## config.mk

```make
export PLATFORM = asap7
export DESIGN_NAME = mem_access_unit_flat
export DESIGN_NICKNAME = d
export VERILOG_FILES = /design/src/rtl/mem_access_unit_if.sv /design/src/rtl/mem_access_unit.sv /design/src/flat_wrapper.sv
export SDC_FILE = /design/constraint.sdc
export NUM_CORES = 1
export LEC_CHECK = 0
export BUFFER_PORTS_ARGS = -buffer_cell BUFx3_ASAP7_75t_R
export CORE_ASPECT_RATIO = 0.8
export CORE_MARGIN = 0.75
export CORE_UTILIZATION = 35
export CORNER = TC
export CTS_BUF_LIST = BUFx8_ASAP7_75t_R BUFx16f_ASAP7_75t_R
export CTS_CLUSTER_DIAMETER = 25
export DETAILED_ROUTE_END_ITERATION = 12
export SETUP_SLACK_MARGIN = 10.0
export SYNTH_ARGS = -nofsm -noshare
export SYNTH_HDL_FRONTEND = slang
export SYNTH_SLANG_ARGS = --single-unit
```

## constraint.sdc

```tcl
# times in ps, capacitances in fF
create_clock -name clk -period 230 [get_ports clk]
set_input_delay 11.5 -clock clk [delete_from_list [all_inputs] [get_ports clk]]
set_output_delay 11.5 -clock clk [all_outputs]
set_load 1 [all_outputs]
```

## src/rtl/mem_access_unit_if.sv

```systemverilog
// mem_access_unit_if: CPU-side request/response signals and data_memory
// strobes for mem_access_unit, bundled into one interface.
//   slave  : the access unit (consumes request + mem_rdata, drives the rest)
//   master : the environment (CPU driving the request, memory returning data)
interface mem_access_unit_if;
    logic        req;
    logic        we;
    logic [1:0]  size;
    logic        sign_ext;
    logic [31:0] addr;
    logic [31:0] wdata;
    logic [31:0] rdata;
    logic        busy;
    logic        done;
    logic        err;
    logic        mem_sel;
    logic        mem_str;
    logic        mem_ld;
    logic [9:0]  mem_addr;
    logic [31:0] mem_wdata;
    logic [31:0] mem_rdata;

    modport slave (
        input  req, we, size, sign_ext, addr, wdata, mem_rdata,
        output rdata, busy, done, err, mem_sel, mem_str, mem_ld, mem_addr, mem_wdata
    );

    modport master (
        output req, we, size, sign_ext, addr, wdata, mem_rdata,
        input  rdata, busy, done, err, mem_sel, mem_str, mem_ld, mem_addr, mem_wdata
    );
endinterface

```

## src/rtl/mem_access_unit.sv

```systemverilog
// mem_access_unit: byte/halfword/word load-store sequencer in front of a
// 1024-word data_memory. Sub-word stores are done read-modify-write.
// Ports:
//   clk    rising-edge clock (shared with data_memory)
//   clr_n  asynchronous active-low reset
//   bus    mem_access_unit_if.slave: req/we/size/sign_ext/addr/wdata in,
//          rdata/busy/done/err out, mem_sel/mem_str/mem_ld/mem_addr/mem_wdata
//          to the memory, mem_rdata back from it
module mem_access_unit (
    input  logic             clk,
    input  logic             clr_n,
    mem_access_unit_if.slave bus
);
    typedef enum logic [2:0] {IDLE, LOAD, RMW_RD, WRITE, DONE, ERR} state_t;

    state_t      state;
    logic [1:0]  size_q;
    logic        sext_q;
    logic [11:0] addr_q;     // addresses wrap at 4 KiB, upper bits never kept
    logic [31:0] wdata_q;
    logic [31:0] merge_q;
    logic [31:0] rdata_q;
    logic        busy_q;
    logic        done_q;
    logic        err_q;

    logic        misalign;
    logic        bad;
    logic [7:0]  rd_byte;
    logic [15:0] rd_half;
    logic [31:0] load_val;
    logic [31:0] merge_val;

    assign misalign = (bus.size == 2'b01 && bus.addr[0]) ||
                      (bus.size == 2'b10 && bus.addr[1:0] != 2'b00);
    assign bad      = misalign || bus.size == 2'b11;

    // Little-endian lane pick from the memory word
    assign rd_byte = bus.mem_rdata[{addr_q[1:0], 3'b000} +: 8];
    assign rd_half = bus.mem_rdata[{addr_q[1], 4'b0000} +: 16];

    always_comb begin
        case (size_q)
            2'b00:   load_val = {{24{sext_q & rd_byte[7]}}, rd_byte};
            2'b01:   load_val = {{16{sext_q & rd_half[15]}}, rd_half};
            default: load_val = bus.mem_rdata;
        endcase
    end

    // Old word with the target lane(s) overwritten by the store data
    always_comb begin
        merge_val = bus.mem_rdata;
        if (size_q == 2'b00)
            merge_val[{addr_q[1:0], 3'b000} +: 8] = wdata_q[7:0];
        else
            merge_val[{addr_q[1], 4'b0000} +: 16] = wdata_q[15:0];
    end

    // Memory strobes depend on state alone
    assign bus.mem_ld    = (state == LOAD) || (state == RMW_RD);
    assign bus.mem_str   = (state == WRITE);
    assign bus.mem_sel   = bus.mem_ld || bus.mem_str;
    assign bus.mem_addr  = addr_q[11:2];
    assign bus.mem_wdata = (state != WRITE)  ? '0 :
                           (size_q == 2'b10) ? wdata_q : merge_q;

    assign bus.rdata = rdata_q;
    assign bus.busy  = busy_q;
    assign bus.done  = done_q;
    assign bus.err   = err_q;

    always_ff @(posedge clk or negedge clr_n) begin
        if (!clr_n) begin
            state   <= IDLE;
            size_q  <= '0;
            sext_q  <= 1'b0;
            addr_q  <= '0;
            wdata_q <= '0;
            merge_q <= '0;
            rdata_q <= '0;
            busy_q  <= 1'b0;
            done_q  <= 1'b0;
            err_q   <= 1'b0;
        end else begin
            done_q <= 1'b0;
            err_q  <= 1'b0;
            case (state)
                IDLE: if (bus.req) begin
                    size_q  <= bus.size;
                    sext_q  <= bus.sign_ext;
                    addr_q  <= bus.addr[11:0];
                    wdata_q <= bus.wdata;
                    busy_q  <= 1'b1;
                    // we only steers the next state, so it is not kept
                    if (bad) begin
                        state  <= ERR;
                        done_q <= 1'b1;
                        err_q  <= 1'b1;
                    end else if (!bus.we)
                        state <= LOAD;
                    else if (bus.size == 2'b10)
                        state <= WRITE;
                    else
                        state <= RMW_RD;
                end
                LOAD: begin
                    rdata_q <= load_val;
                    state   <= DONE;
                    done_q  <= 1'b1;
                end
                RMW_RD: begin
                    merge_q <= merge_val;
                    state   <= WRITE;
                end
                WRITE: begin
                    state  <= DONE;
                    done_q <= 1'b1;
                end
                default: begin   // DONE, ERR
                    state  <= IDLE;
                    busy_q <= 1'b0;
                end
            endcase
        end
    end
endmodule
```

## src/flat_wrapper.sv

```systemverilog
// flat-port wrapper written by rule: the top's interface ports become plain ports
module mem_access_unit_flat 
  (clk, clr_n, bus_req, bus_we, bus_size, bus_sign_ext, bus_addr, bus_wdata, bus_mem_rdata, bus_rdata, bus_busy, bus_done, bus_err, bus_mem_sel, bus_mem_str, bus_mem_ld, bus_mem_addr, bus_mem_wdata);
  mem_access_unit_if bus_i ();
  input  logic clk;
  input  logic clr_n;
  input wire logic [$bits(bus_i.req)-1:0] bus_req;
  input wire logic [$bits(bus_i.we)-1:0] bus_we;
  input wire logic [$bits(bus_i.size)-1:0] bus_size;
  input wire logic [$bits(bus_i.sign_ext)-1:0] bus_sign_ext;
  input wire logic [$bits(bus_i.addr)-1:0] bus_addr;
  input wire logic [$bits(bus_i.wdata)-1:0] bus_wdata;
  input wire logic [$bits(bus_i.mem_rdata)-1:0] bus_mem_rdata;
  output wire logic [$bits(bus_i.rdata)-1:0] bus_rdata;
  output wire logic [$bits(bus_i.busy)-1:0] bus_busy;
  output wire logic [$bits(bus_i.done)-1:0] bus_done;
  output wire logic [$bits(bus_i.err)-1:0] bus_err;
  output wire logic [$bits(bus_i.mem_sel)-1:0] bus_mem_sel;
  output wire logic [$bits(bus_i.mem_str)-1:0] bus_mem_str;
  output wire logic [$bits(bus_i.mem_ld)-1:0] bus_mem_ld;
  output wire logic [$bits(bus_i.mem_addr)-1:0] bus_mem_addr;
  output wire logic [$bits(bus_i.mem_wdata)-1:0] bus_mem_wdata;
  assign bus_i.req = bus_req;
  assign bus_i.we = bus_we;
  assign bus_i.size = bus_size;
  assign bus_i.sign_ext = bus_sign_ext;
  assign bus_i.addr = bus_addr;
  assign bus_i.wdata = bus_wdata;
  assign bus_i.mem_rdata = bus_mem_rdata;
  assign bus_rdata = bus_i.rdata;
  assign bus_busy = bus_i.busy;
  assign bus_done = bus_i.done;
  assign bus_err = bus_i.err;
  assign bus_mem_sel = bus_i.mem_sel;
  assign bus_mem_str = bus_i.mem_str;
  assign bus_mem_ld = bus_i.mem_ld;
  assign bus_mem_addr = bus_i.mem_addr;
  assign bus_mem_wdata = bus_i.mem_wdata;
  mem_access_unit u_core (.clk(clk), .clr_n(clr_n), .bus(bus_i));
endmodule
```

==> flow_metrics.tcl, run 1 <==
set metrics [dict create \
    status "finished, violations left" \
    violations "negative setup slack" \
    gp_congestion 0.574 \
    fp.dieW_um 21.5 \
    ys_seq_area_share_pct 39.5 \
    viasPerCell 6.84 \
    tightest_slew_ps 199 \
    die_h_um 17.5 \
    wirelength_um 3390 \
    initial_core_util_pct 35.3 \
    reg2regPathDepth 9 \
    fp-row-count 59 \
    grt_pass1_wl_um 5100 \
    final_common_cell "BUFx3" \
    vdd_drop_max_mv 11.1 \
    maxCapViolCount 0 \
    ant_nets 0 \
    vias 10200 \
    syn_avg_cell_area_sq_um 0.137 \
    root_buffer "BUFx8" \
    cts_buffers 17 \
    min_path_cells 5 \
    max-clock-path-buffers 2 \
    synth_cells 819 \
    wl_m3_um 1650 \
    cp.required_ps 219 \
    hold_violations 0 \
    cts.sinks 117 \
    finalWorstSetupSlack_ps -67.1 \
    ioPinCount 183 \
    relSlewSlack_pct 37.7 \
    dp_worst_setup_slack_ps -13.6 \
    p_leak_nw 150 \
    path_class "reg -> out" \
    clock_skew_ps 6.48 \
    layout.nets 1466 \
    dp.final_hpwl_um 2290 \
    period_share_pct 129 \
    critPathArrivalTime_ps 286 \
    core_sq_um 318 \
    route.m4.wl_um 310 \
    dr.pass1.iters 4 \
    final_cell_mix "BUFx3, BUFx2, DFFASRHQNx1, TIEHIx1, INVx1" \
    htreeDepth 4 \
    period_minus_slack_ps 297 \
    synth.distinct_cells 33 \
    wl_per_cell_um 2.27 \
    max_freq_mhz 3370 \
    track_usage_pct 10.9 \
    drive_above_1_share_pct 56.4 \
    synth.ff_latch_count 117 \
    grt_pass1_vias 9444 \
    critPathLaunchType "register" \
    antenna_cells 0 \
    ys_warn_count 1 \
    n_fill_cell 1658 \
    wl_m2_um 1340 \
    drtIter0Drc 277 \
    portBuffers 162 \
    finalSetupViolCount 149 \
    cts.clk_slew.worst_paths_ps 12 \
    rsz0062_at_grt "yes" \
    highest_layer "M5" \
    fin_util_pct 54.0 \
    drcViolationCount 0 \
    grt.overflow.total 0 \
    grt_max_degree 79 \
    cts_tree "done" \
    end_kind "output port" \
    fin_area_sq_um 172 \
    insertion_delay_ps 78 \
    areaGrowthSynthToFinish_pct 52.9 \
    hp-class "in -> reg" \
    power_density_nw_per_um2 31400 \
    critPathMaxFanout 6 \
    dpl-instance-area_sq_um 138 \
    netlist_area_sq_um 112 \
    die_area_sq_um 378 \
    slew_violations 0 \
]
==> kinds of logic after synthesis <==
logic type             count (synthesis)  synth area share [%]
DFF                                  117                  39.5
other                                  1                0.0389
and+or+nand+nor                      238                  18.7
buffers and inverters                187                  10.4
AOI/OAI and AO/OA                    276                  31.3
==> sequential cells by signal, indices dropped and copies added, names as in the netlist <==
register          flops
u_core.addr_q        12
u_core.sext_q         1
u_core.merge_q       32
u_core.size_q         2
u_core.bus.done       1
u_core.bus.err        1
u_core.bus.rdata     32
u_core.state          3
u_core.bus.busy       1
u_core.wdata_q       32
==> Yosys cell counts <==
library cell / number / area, sq um
BUFx6f: 5 / 0.729
AOI221x1: 1 / 0.204
AOI22x1: 15 / 2.19
DFFASRHQNx1: 117 / 44.4
AND4x1: 3 / 0.306
OAI21x1: 14 / 1.63
AOI21x1: 7 / 0.816
AO21x1: 62 / 5.42
AND2x4: 3 / 0.437
NOR2x1: 46 / 4.02
BUFx2: 43 / 3.13
BUFx5: 1 / 0.117
INVx1: 104 / 4.55
AO32x1: 7 / 0.816
OA222x2: 7 / 1.22
INVx2: 1 / 0.0583
OR4x1: 1 / 0.102
TIEHIx1: 1 / 0.0437
AO22x1: 2 / 0.262
OA31x2: 16 / 3.50
BUFx3: 29 / 2.54
OR3x1: 36 / 3.15
AND2x2: 41 / 3.59
OA211x2: 59 / 6.88
OR2x2: 6 / 0.525
OA22x2: 9 / 1.31
AO221x1: 23 / 3.35
BUFx4f: 3 / 0.350
AO31x2: 16 / 3.73
NAND2x1: 88 / 7.70
AND3x1: 14 / 1.22
BUFx12f: 1 / 0.262
OA21x2: 38 / 3.88
==> repair_timing <==
action | CTS | global route
endpoints found under the setup margin | 147 | 149
pin swaps | 15 | 71
gates cloned | 18 | 4
hold buffers | 195 | 0
setup buffers | 21 | 9
resized for setup | 133 | 38
endpoints found under the hold margin | 233 | 0
==> worst max-delay path, stage by stage (launching register included) <==
cell and delay, ps:
DFFASRHQNx1 60, BUFx3 25, AND3x4 34, BUFx6f 25
OA211x2 40, BUFx3 20
==> power by group <==
part / total (mW) / leakage [nW] / internal [mW] / switching [mW]
logic: 3.15 / 118 / 1.75 / 1.40
clock network: 0.908 / 10.8 / 0.622 / 0.286
registers: 1.34 / 20.8 / 1.05 / 0.284
==> final timing paths <==
check                                    from                   to  slack [ps]
max                           u_core.state[2]     bus_mem_wdata[6]         -67
min                          bus_mem_rdata[9]  u_core.bus.rdata[9]         0.9
max reg2reg                   u_core.state[2]     u_core.addr_q[3]         -50
min reg2reg                u_core.merge_q[31]   u_core.merge_q[31]          56
max in group asynchronous               clr_n   u_core.merge_q[30]          84
min in group asynchronous               clr_n       u_core.bus.err          15
==> final cells by class <==
type / instances / area, sq um / area share, %
Inverter: 105 / 4.68 / 2.72
Tap cell: 118 / 3.44 / 2.00
Clock buffer: 26 / 6.88 / 4.01
Clock inverter: 3 / 0.190 / 0.110
Multi-Input combinational cell: 515 / 59.8 / 34.8
Timing Repair Buffer: 490 / 47.3 / 27.6
Sequential cell: 117 / 44.4 / 25.8
Tie cell: 117 / 5.12 / 2.98
==> through the flow <==
stage | hold WS [ps] | power (mW) | setup TNS, ps | cells
after floorplan | -9.66 | 3.26 | -14.7 | 935
after global placement | 14.6 | 3.88 | -613 | 1218
after detailed placement | 14.5 | 3.89 | -798 | 1218
after CTS | 0.135 | 5.26 | -4720 | 1480
after global routing | 0.462 | 5.57 | -5818 | 1491
final | 0.917 | 5.40 | -4918 | 1491
==> per-layer routing <==
layer  global-route usage, %  vias up
M7                         0        -
M6                         0        0
M5                      2.13        0
M4                      2.77      110
M3                      22.1      703
M2                      26.3     5608
M1                         -     3783
Note: power is estimated with default switching activity, not from simulation.
==> run 2, diff against run 1 <==
GPL_TIMING_DRIVEN = 0   (was default)
==> flow_metrics.tcl, run 2 (synthesis gave the netlist of run 1 again) <==
set metrics [dict create \
    vdd_drop_max_mv 11.7 \
    ff2ff_setup_slack_ps -53 \
    htreeDepth 4 \
    crit_path_max_incr_delay_ps 54 \
    reg2reg_to "u_core.wdata_q[3]" \
    dr.pass1.iters 4 \
    maxCapViolCount 0 \
    grt_max_degree 55 \
    grt_pass1_vias 9583 \
    cts.sinks 117 \
    dp_worst_setup_slack_ps -35.4 \
    comb_power_share_pct 60.4 \
    root_buffer "BUFx8" \
    areaGrowthSynthToFinish_pct 56.3 \
    relSlewSlack_pct 64.3 \
    max-clock-path-buffers 2 \
    portBuffers 162 \
    cp_cell_sequence "BUFx3 -> BUFx6f -> AND2x6 -> BUFx12f -> NAND2x1 -> OA211x2 -> BUFx3" \
    core_sq_um 318 \
    tightest_slew_ps 114 \
    gp_congestion 0.576 \
    reg2regPathDepth 10 \
    drtIter0Drc 297 \
    cp.required_ps 219 \
    critical_path_buf_inv_count 4 \
    status "finished, violations left" \
    hold_start "bus_mem_rdata[14]" \
    p_sw_mw 2.09 \
    path_class "reg -> out" \
    final_cell_mix "BUFx2, BUFx3, DFFASRHQNx1, TIEHIx1, INVx1" \
    final_common_cell "BUFx2" \
    max_freq_mhz 3170 \
    critPathMaxFanout 7 \
    p_leak_nw 157 \
    ioPinCount 183 \
    cts_buffers 17 \
    drive_above_1_share_pct 56.4 \
    clock_skew_ps 6.09 \
    track_usage_pct 11.9 \
    grt_pass1_wl_um 5440 \
    internal-power_mw 3.45 \
    die_area_sq_um 378 \
    wl_per_cell_um 2.44 \
    cp_slowest_cell "DFFASRHQNx1" \
    seqPwrFrac_pct 24.1 \
    cpMostUsedCell "BUFx3" \
    viasPerCell 7.03 \
    vias 10700 \
    ant_nets 0 \
    insertion_delay_ps 79 \
    antenna_cells 0 \
    critPathArrivalTime_ps 304 \
    swShare_pct 37.8 \
    p_clk_share_pct 15.5 \
    hp-class "in -> reg" \
    period_share_pct 137 \
    crit_family "buffers and inverters" \
    cts.clk_slew.worst_paths_ps 13 \
    grt.overflow.total 0 \
    slew_violations 0 \
    fp.dieW_um 21.5 \
    hold_violations 0 \
    drcViolationCount 0 \
    wirelength_um 3710 \
    critPathLaunchType "register" \
    fp-row-count 59 \
    initial_core_util_pct 35.3 \
    die_h_um 17.5 \
    min_path_cells 5 \
    finalWorstSetupSlack_ps -85.1 \
    violations "negative setup slack" \
    finalSetupViolCount 149 \
    rsz0062_at_grt "yes" \
    cts_tree "done" \
    end_kind "output port" \
    period_minus_slack_ps 315 \
    fin_util_pct 55.2 \
    rr_startpoint "u_core.state[2]" \
    dp.final_hpwl_um 2530 \
    power_density_nw_per_um2 31600 \
    layout.nets 1491 \
    hold_path_end "u_core.bus.rdata[14]" \
]
## run 2: cell count changes in the layout (fill, tap and decap cells not counted), moves of 4 or more
cell     before  now
NOR2x2       43   30
BUFx3       215  193
BUFx2       195  226
BUFx6f       48   38
BUFx12f      24   43
INVx5         0    4
BUFx8        10    1
BUFx4f        7   12
INVx3         1    6
NOR2x1        3   16
## run 2: cell type report
class                   count  area, sq um
well taps                 118         3.44
fillers                  1617          143
multi-input cells         515         58.8
clock inverters            15         1.31
clock buffers              17         5.31
tie cells                 117         5.12
repair buffers            435         41.0
flip-flops and latches    117         44.4
inverters                 105         4.77
plain buffers              80         11.6
## run 2: layer usage
layer  vias to the layer above  global-route usage [%]  wire [um]  share of wire [%]
M1                        3836                       -          -                  -
M2                        5913                    29.3       1440                 39
M3                         817                    23.3       1780                 48
M4                         119                    3.35        408                 11
M5                           0                    2.32         85                2.3
M6                           0                       0          0                  0
M7                           -                       0          0                  0
## run 2: worst max-delay path by stage
stage                          start                   end  slack (ps)  cells after the start
floorplan            u_core.state[1]  u_core.bus.rdata[10]          -1                      7
finish              u_core.size_q[0]      bus_mem_wdata[8]         -85                      7
detailed placement   u_core.state[0]     bus_mem_wdata[10]         -35                      5
global route        u_core.size_q[0]      bus_mem_wdata[7]         -93                      7
global placement     u_core.state[0]     bus_mem_wdata[10]         -36                      5
CTS                 u_core.size_q[0]      bus_mem_wdata[8]         -84                      7
## run 2: worst min-delay path, cell delays in order
cell and delay (ps):
BUFx2 15, BUFx3 18, NAND2x1 13, OA222x2 27, AOI22x1 10
## run 2: repair_timing
action | CTS | global route
gates cloned | 16 | 5
setup buffers | 33 | 16
resized for setup | 177 | 77
hold buffers | 205 | 1
pin swaps | 71 | 48
endpoints found under the setup margin | 148 | 151
hold endpoints to repair | 233 | 1
## run 2: power by group through the flow
stage	Clock [mW]	Sequential [mW]	Combinational (mW)
floorplan	0	1.26	2.00
global placement	0	1.32	2.51
detailed placement	0	1.31	2.53
CTS	0.863	1.31	3.13
global route	0.887	1.35	3.47
finish	0.858	1.34	3.35
## run 2: metrics by stage
step	TNS, ps	power [mW]	area (sq um)	instances	hold WS, ps
floorplan	-14.7	3.26	118	935	-9.66
global placement	-2432	3.83	136	1215	34.7
detailed placement	-2528	3.84	137	1217	22.5
CTS	-6977	5.30	170	1503	0.0408
global route	-8309	5.71	176	1519	0.691
finish	-7289	5.54	176	1519	1.92
==> run 3, diff against run 2 <==
PLACE_DENSITY = 0.59   (was default)
RECOVER_POWER = 25   (was default)
==> flow_metrics.tcl, run 3 (synthesis gave the netlist of run 1 again) <==
set metrics [dict create \
    cp.required_ps 219 \
    fp-row-count 59 \
    ff2ff_setup_slack_ps -74 \
    initial_core_util_pct 35.3 \
    critPathCapture "bus_mem_wdata[1]" \
    wl_m2_um 1480 \
    final_cell_count_no_fill 1517 \
    grt_max_degree 50 \
    reg2regPathDepth 11 \
    n_fill_cell 1669 \
    track_usage_pct 11.7 \
    finalSetupViolCount 150 \
    grt_pass1_wl_um 5400 \
    maxCapViolCount 0 \
    cts.clk_slew.worst_paths_ps 12 \
    cp_cell_sequence "BUFx6f -> BUFx12f -> AND2x6 -> BUFx12f -> NAND2x1 -> OA211x2 -> BUFx3" \
    cts_tree "done" \
    critPathArrivalTime_ps 301 \
    drive_above_1_share_pct 55.7 \
    critPathMaxFanout 6 \
    wirelength_um 3680 \
    portBuffers 162 \
    ioPinCount 183 \
    dr.pass1.iters 6 \
    critPathLaunchType "register" \
    insertion_delay_ps 79 \
    vdd_drop_max_mv 10.9 \
    status "finished, violations left" \
    gp_congestion 0.575 \
    die_h_um 17.5 \
    end_kind "output port" \
    placed_cells 1217 \
    grt.overflow.total 0 \
    max_freq_mhz 3200 \
    p_leak_nw 149 \
    areaGrowthSynthToFinish_pct 53.0 \
    max-clock-path-buffers 2 \
    antenna_cells 0 \
    cp_slowest_cell "DFFASRHQNx1" \
    internal-power_mw 3.37 \
    final_common_cell "BUFx2" \
    die_area_sq_um 378 \
    viasPerCell 6.97 \
    fin_setup_tns_ps -7970 \
    vias 10600 \
    wl_m3_um 1730 \
    reg2reg_to "u_core.bus.rdata[12]" \
    hold_violations 0 \
    violations "negative setup slack" \
    rr_startpoint "u_core.size_q[0]" \
    seqPwrFrac_pct 24.7 \
    path_class "reg -> out" \
    timing.hold.ws_ps 1.81 \
    clock_skew_ps 5.80 \
    fp.dieW_um 21.5 \
    tightest_slew_ps 237 \
    worstSetupStartpoint "u_core.size_q[0]" \
    p_sw_mw 2.02 \
    root_buffer "BUFx8" \
    finalWorstSetupSlack_ps -82.7 \
    wl_per_cell_um 2.42 \
    route.m4.wl_um 357 \
    period_minus_slack_ps 313 \
    final_cell_mix "BUFx2, BUFx3, DFFASRHQNx1, TIEHIx1, INVx1" \
    period_share_pct 136 \
    comb_power_share_pct 60.1 \
    layout.nets 1491 \
    dp.final_hpwl_um 2510 \
    drcViolationCount 0 \
    p_clk_share_pct 15.2 \
    rsz0062_at_grt "yes" \
    crit_path_max_incr_delay_ps 58 \
    cpMostUsedCell "BUFx12f" \
    ant_nets 0 \
    cts_buffers 17 \
    power_density_nw_per_um2 31400 \
    relSlewSlack_pct 25.9 \
    hp-class "in -> reg" \
    htreeDepth 4 \
    slew_violations 0 \
    grt_pass1_vias 9571 \
    highest_layer "M5" \
    cts.sinks 117 \
    dp_worst_setup_slack_ps -38.5 \
    swShare_pct 37.5 \
    drtIter0Drc 265 \
    core_sq_um 318 \
]
[run 3: metal layers]
layer,track usage (%),vias up
M2,29.1,5848
M7,0,-
M4,3.06,137
M1,-,3834
M6,0,0
M3,22.8,750
M5,2.70,0
[run 3: critical path, delay by kind of cell (launching register included)]
kind                   cells  cell delay [ps]
AO/OA/AOI/OAI              1               38
AND/OR/NAND/NOR            2               39
flip-flops                 1               58
buffers and inverters      4               82
[run 3: worst min-delay path by stage]
stage	startpoint	endpoint	slack, ps	cells past startpoint
final	bus_mem_rdata[10]	u_core.bus.rdata[10]	2	5
after floorplan	clr_n	u_core.addr_q[0]	-10	0
after detailed placement	clr_n	u_core.bus.busy	31	1
after CTS	bus_wdata[22]	u_core.wdata_q[22]	0.04	5
after global routing	bus_wdata[23]	u_core.wdata_q[23]	0.3	5
after global placement	bus_wdata[0]	u_core.wdata_q[0]	35	2
[run 3: layout make-up]
class	instances	area (sq um)	area share [%]
multi-input cells	515	58.5	34.0
flip-flops and latches	117	44.4	25.8
repair buffers	435	39.0	22.7
plain buffers	80	10.6	6.14
clock buffers	18	5.48	3.19
tie cells	117	5.12	2.98
inverters	105	4.77	2.77
well taps	118	3.44	2.00
clock inverters	12	0.816	0.475
[run 3: what timing repair did]
item	CTS	global route
gates cloned	16	1
endpoints found under the hold margin	152	1
hold buffers	205	1
pin swaps	74	11
endpoints found under the setup margin	148	151
resized for setup	157	42
setup buffers	30	23
[run 3: power groups by stage]
| stage | registers [mW] | logic (mW) | clock network, mW |
|---|---|---|---|
| final | 1.33 | 3.24 | 0.822 |
| after global routing | 1.35 | 3.37 | 0.851 |
| after CTS | 1.32 | 3.10 | 0.827 |
| after detailed placement | 1.32 | 2.53 | 0 |
| after global placement | 1.32 | 2.51 | 0 |
| after floorplan | 1.26 | 2.00 | 0 |
[run 3: metrics by stage]
step / area [sq um] / total power [mW] / util, %
after global placement: 136 / 3.83 / 42.7
final: 172 / 5.39 / 54.0
after global routing: 172 / 5.57 / 54.0
after detailed placement: 137 / 3.84 / 42.9
after CTS: 169 / 5.25 / 53.2
after floorplan: 118 / 3.26 / -
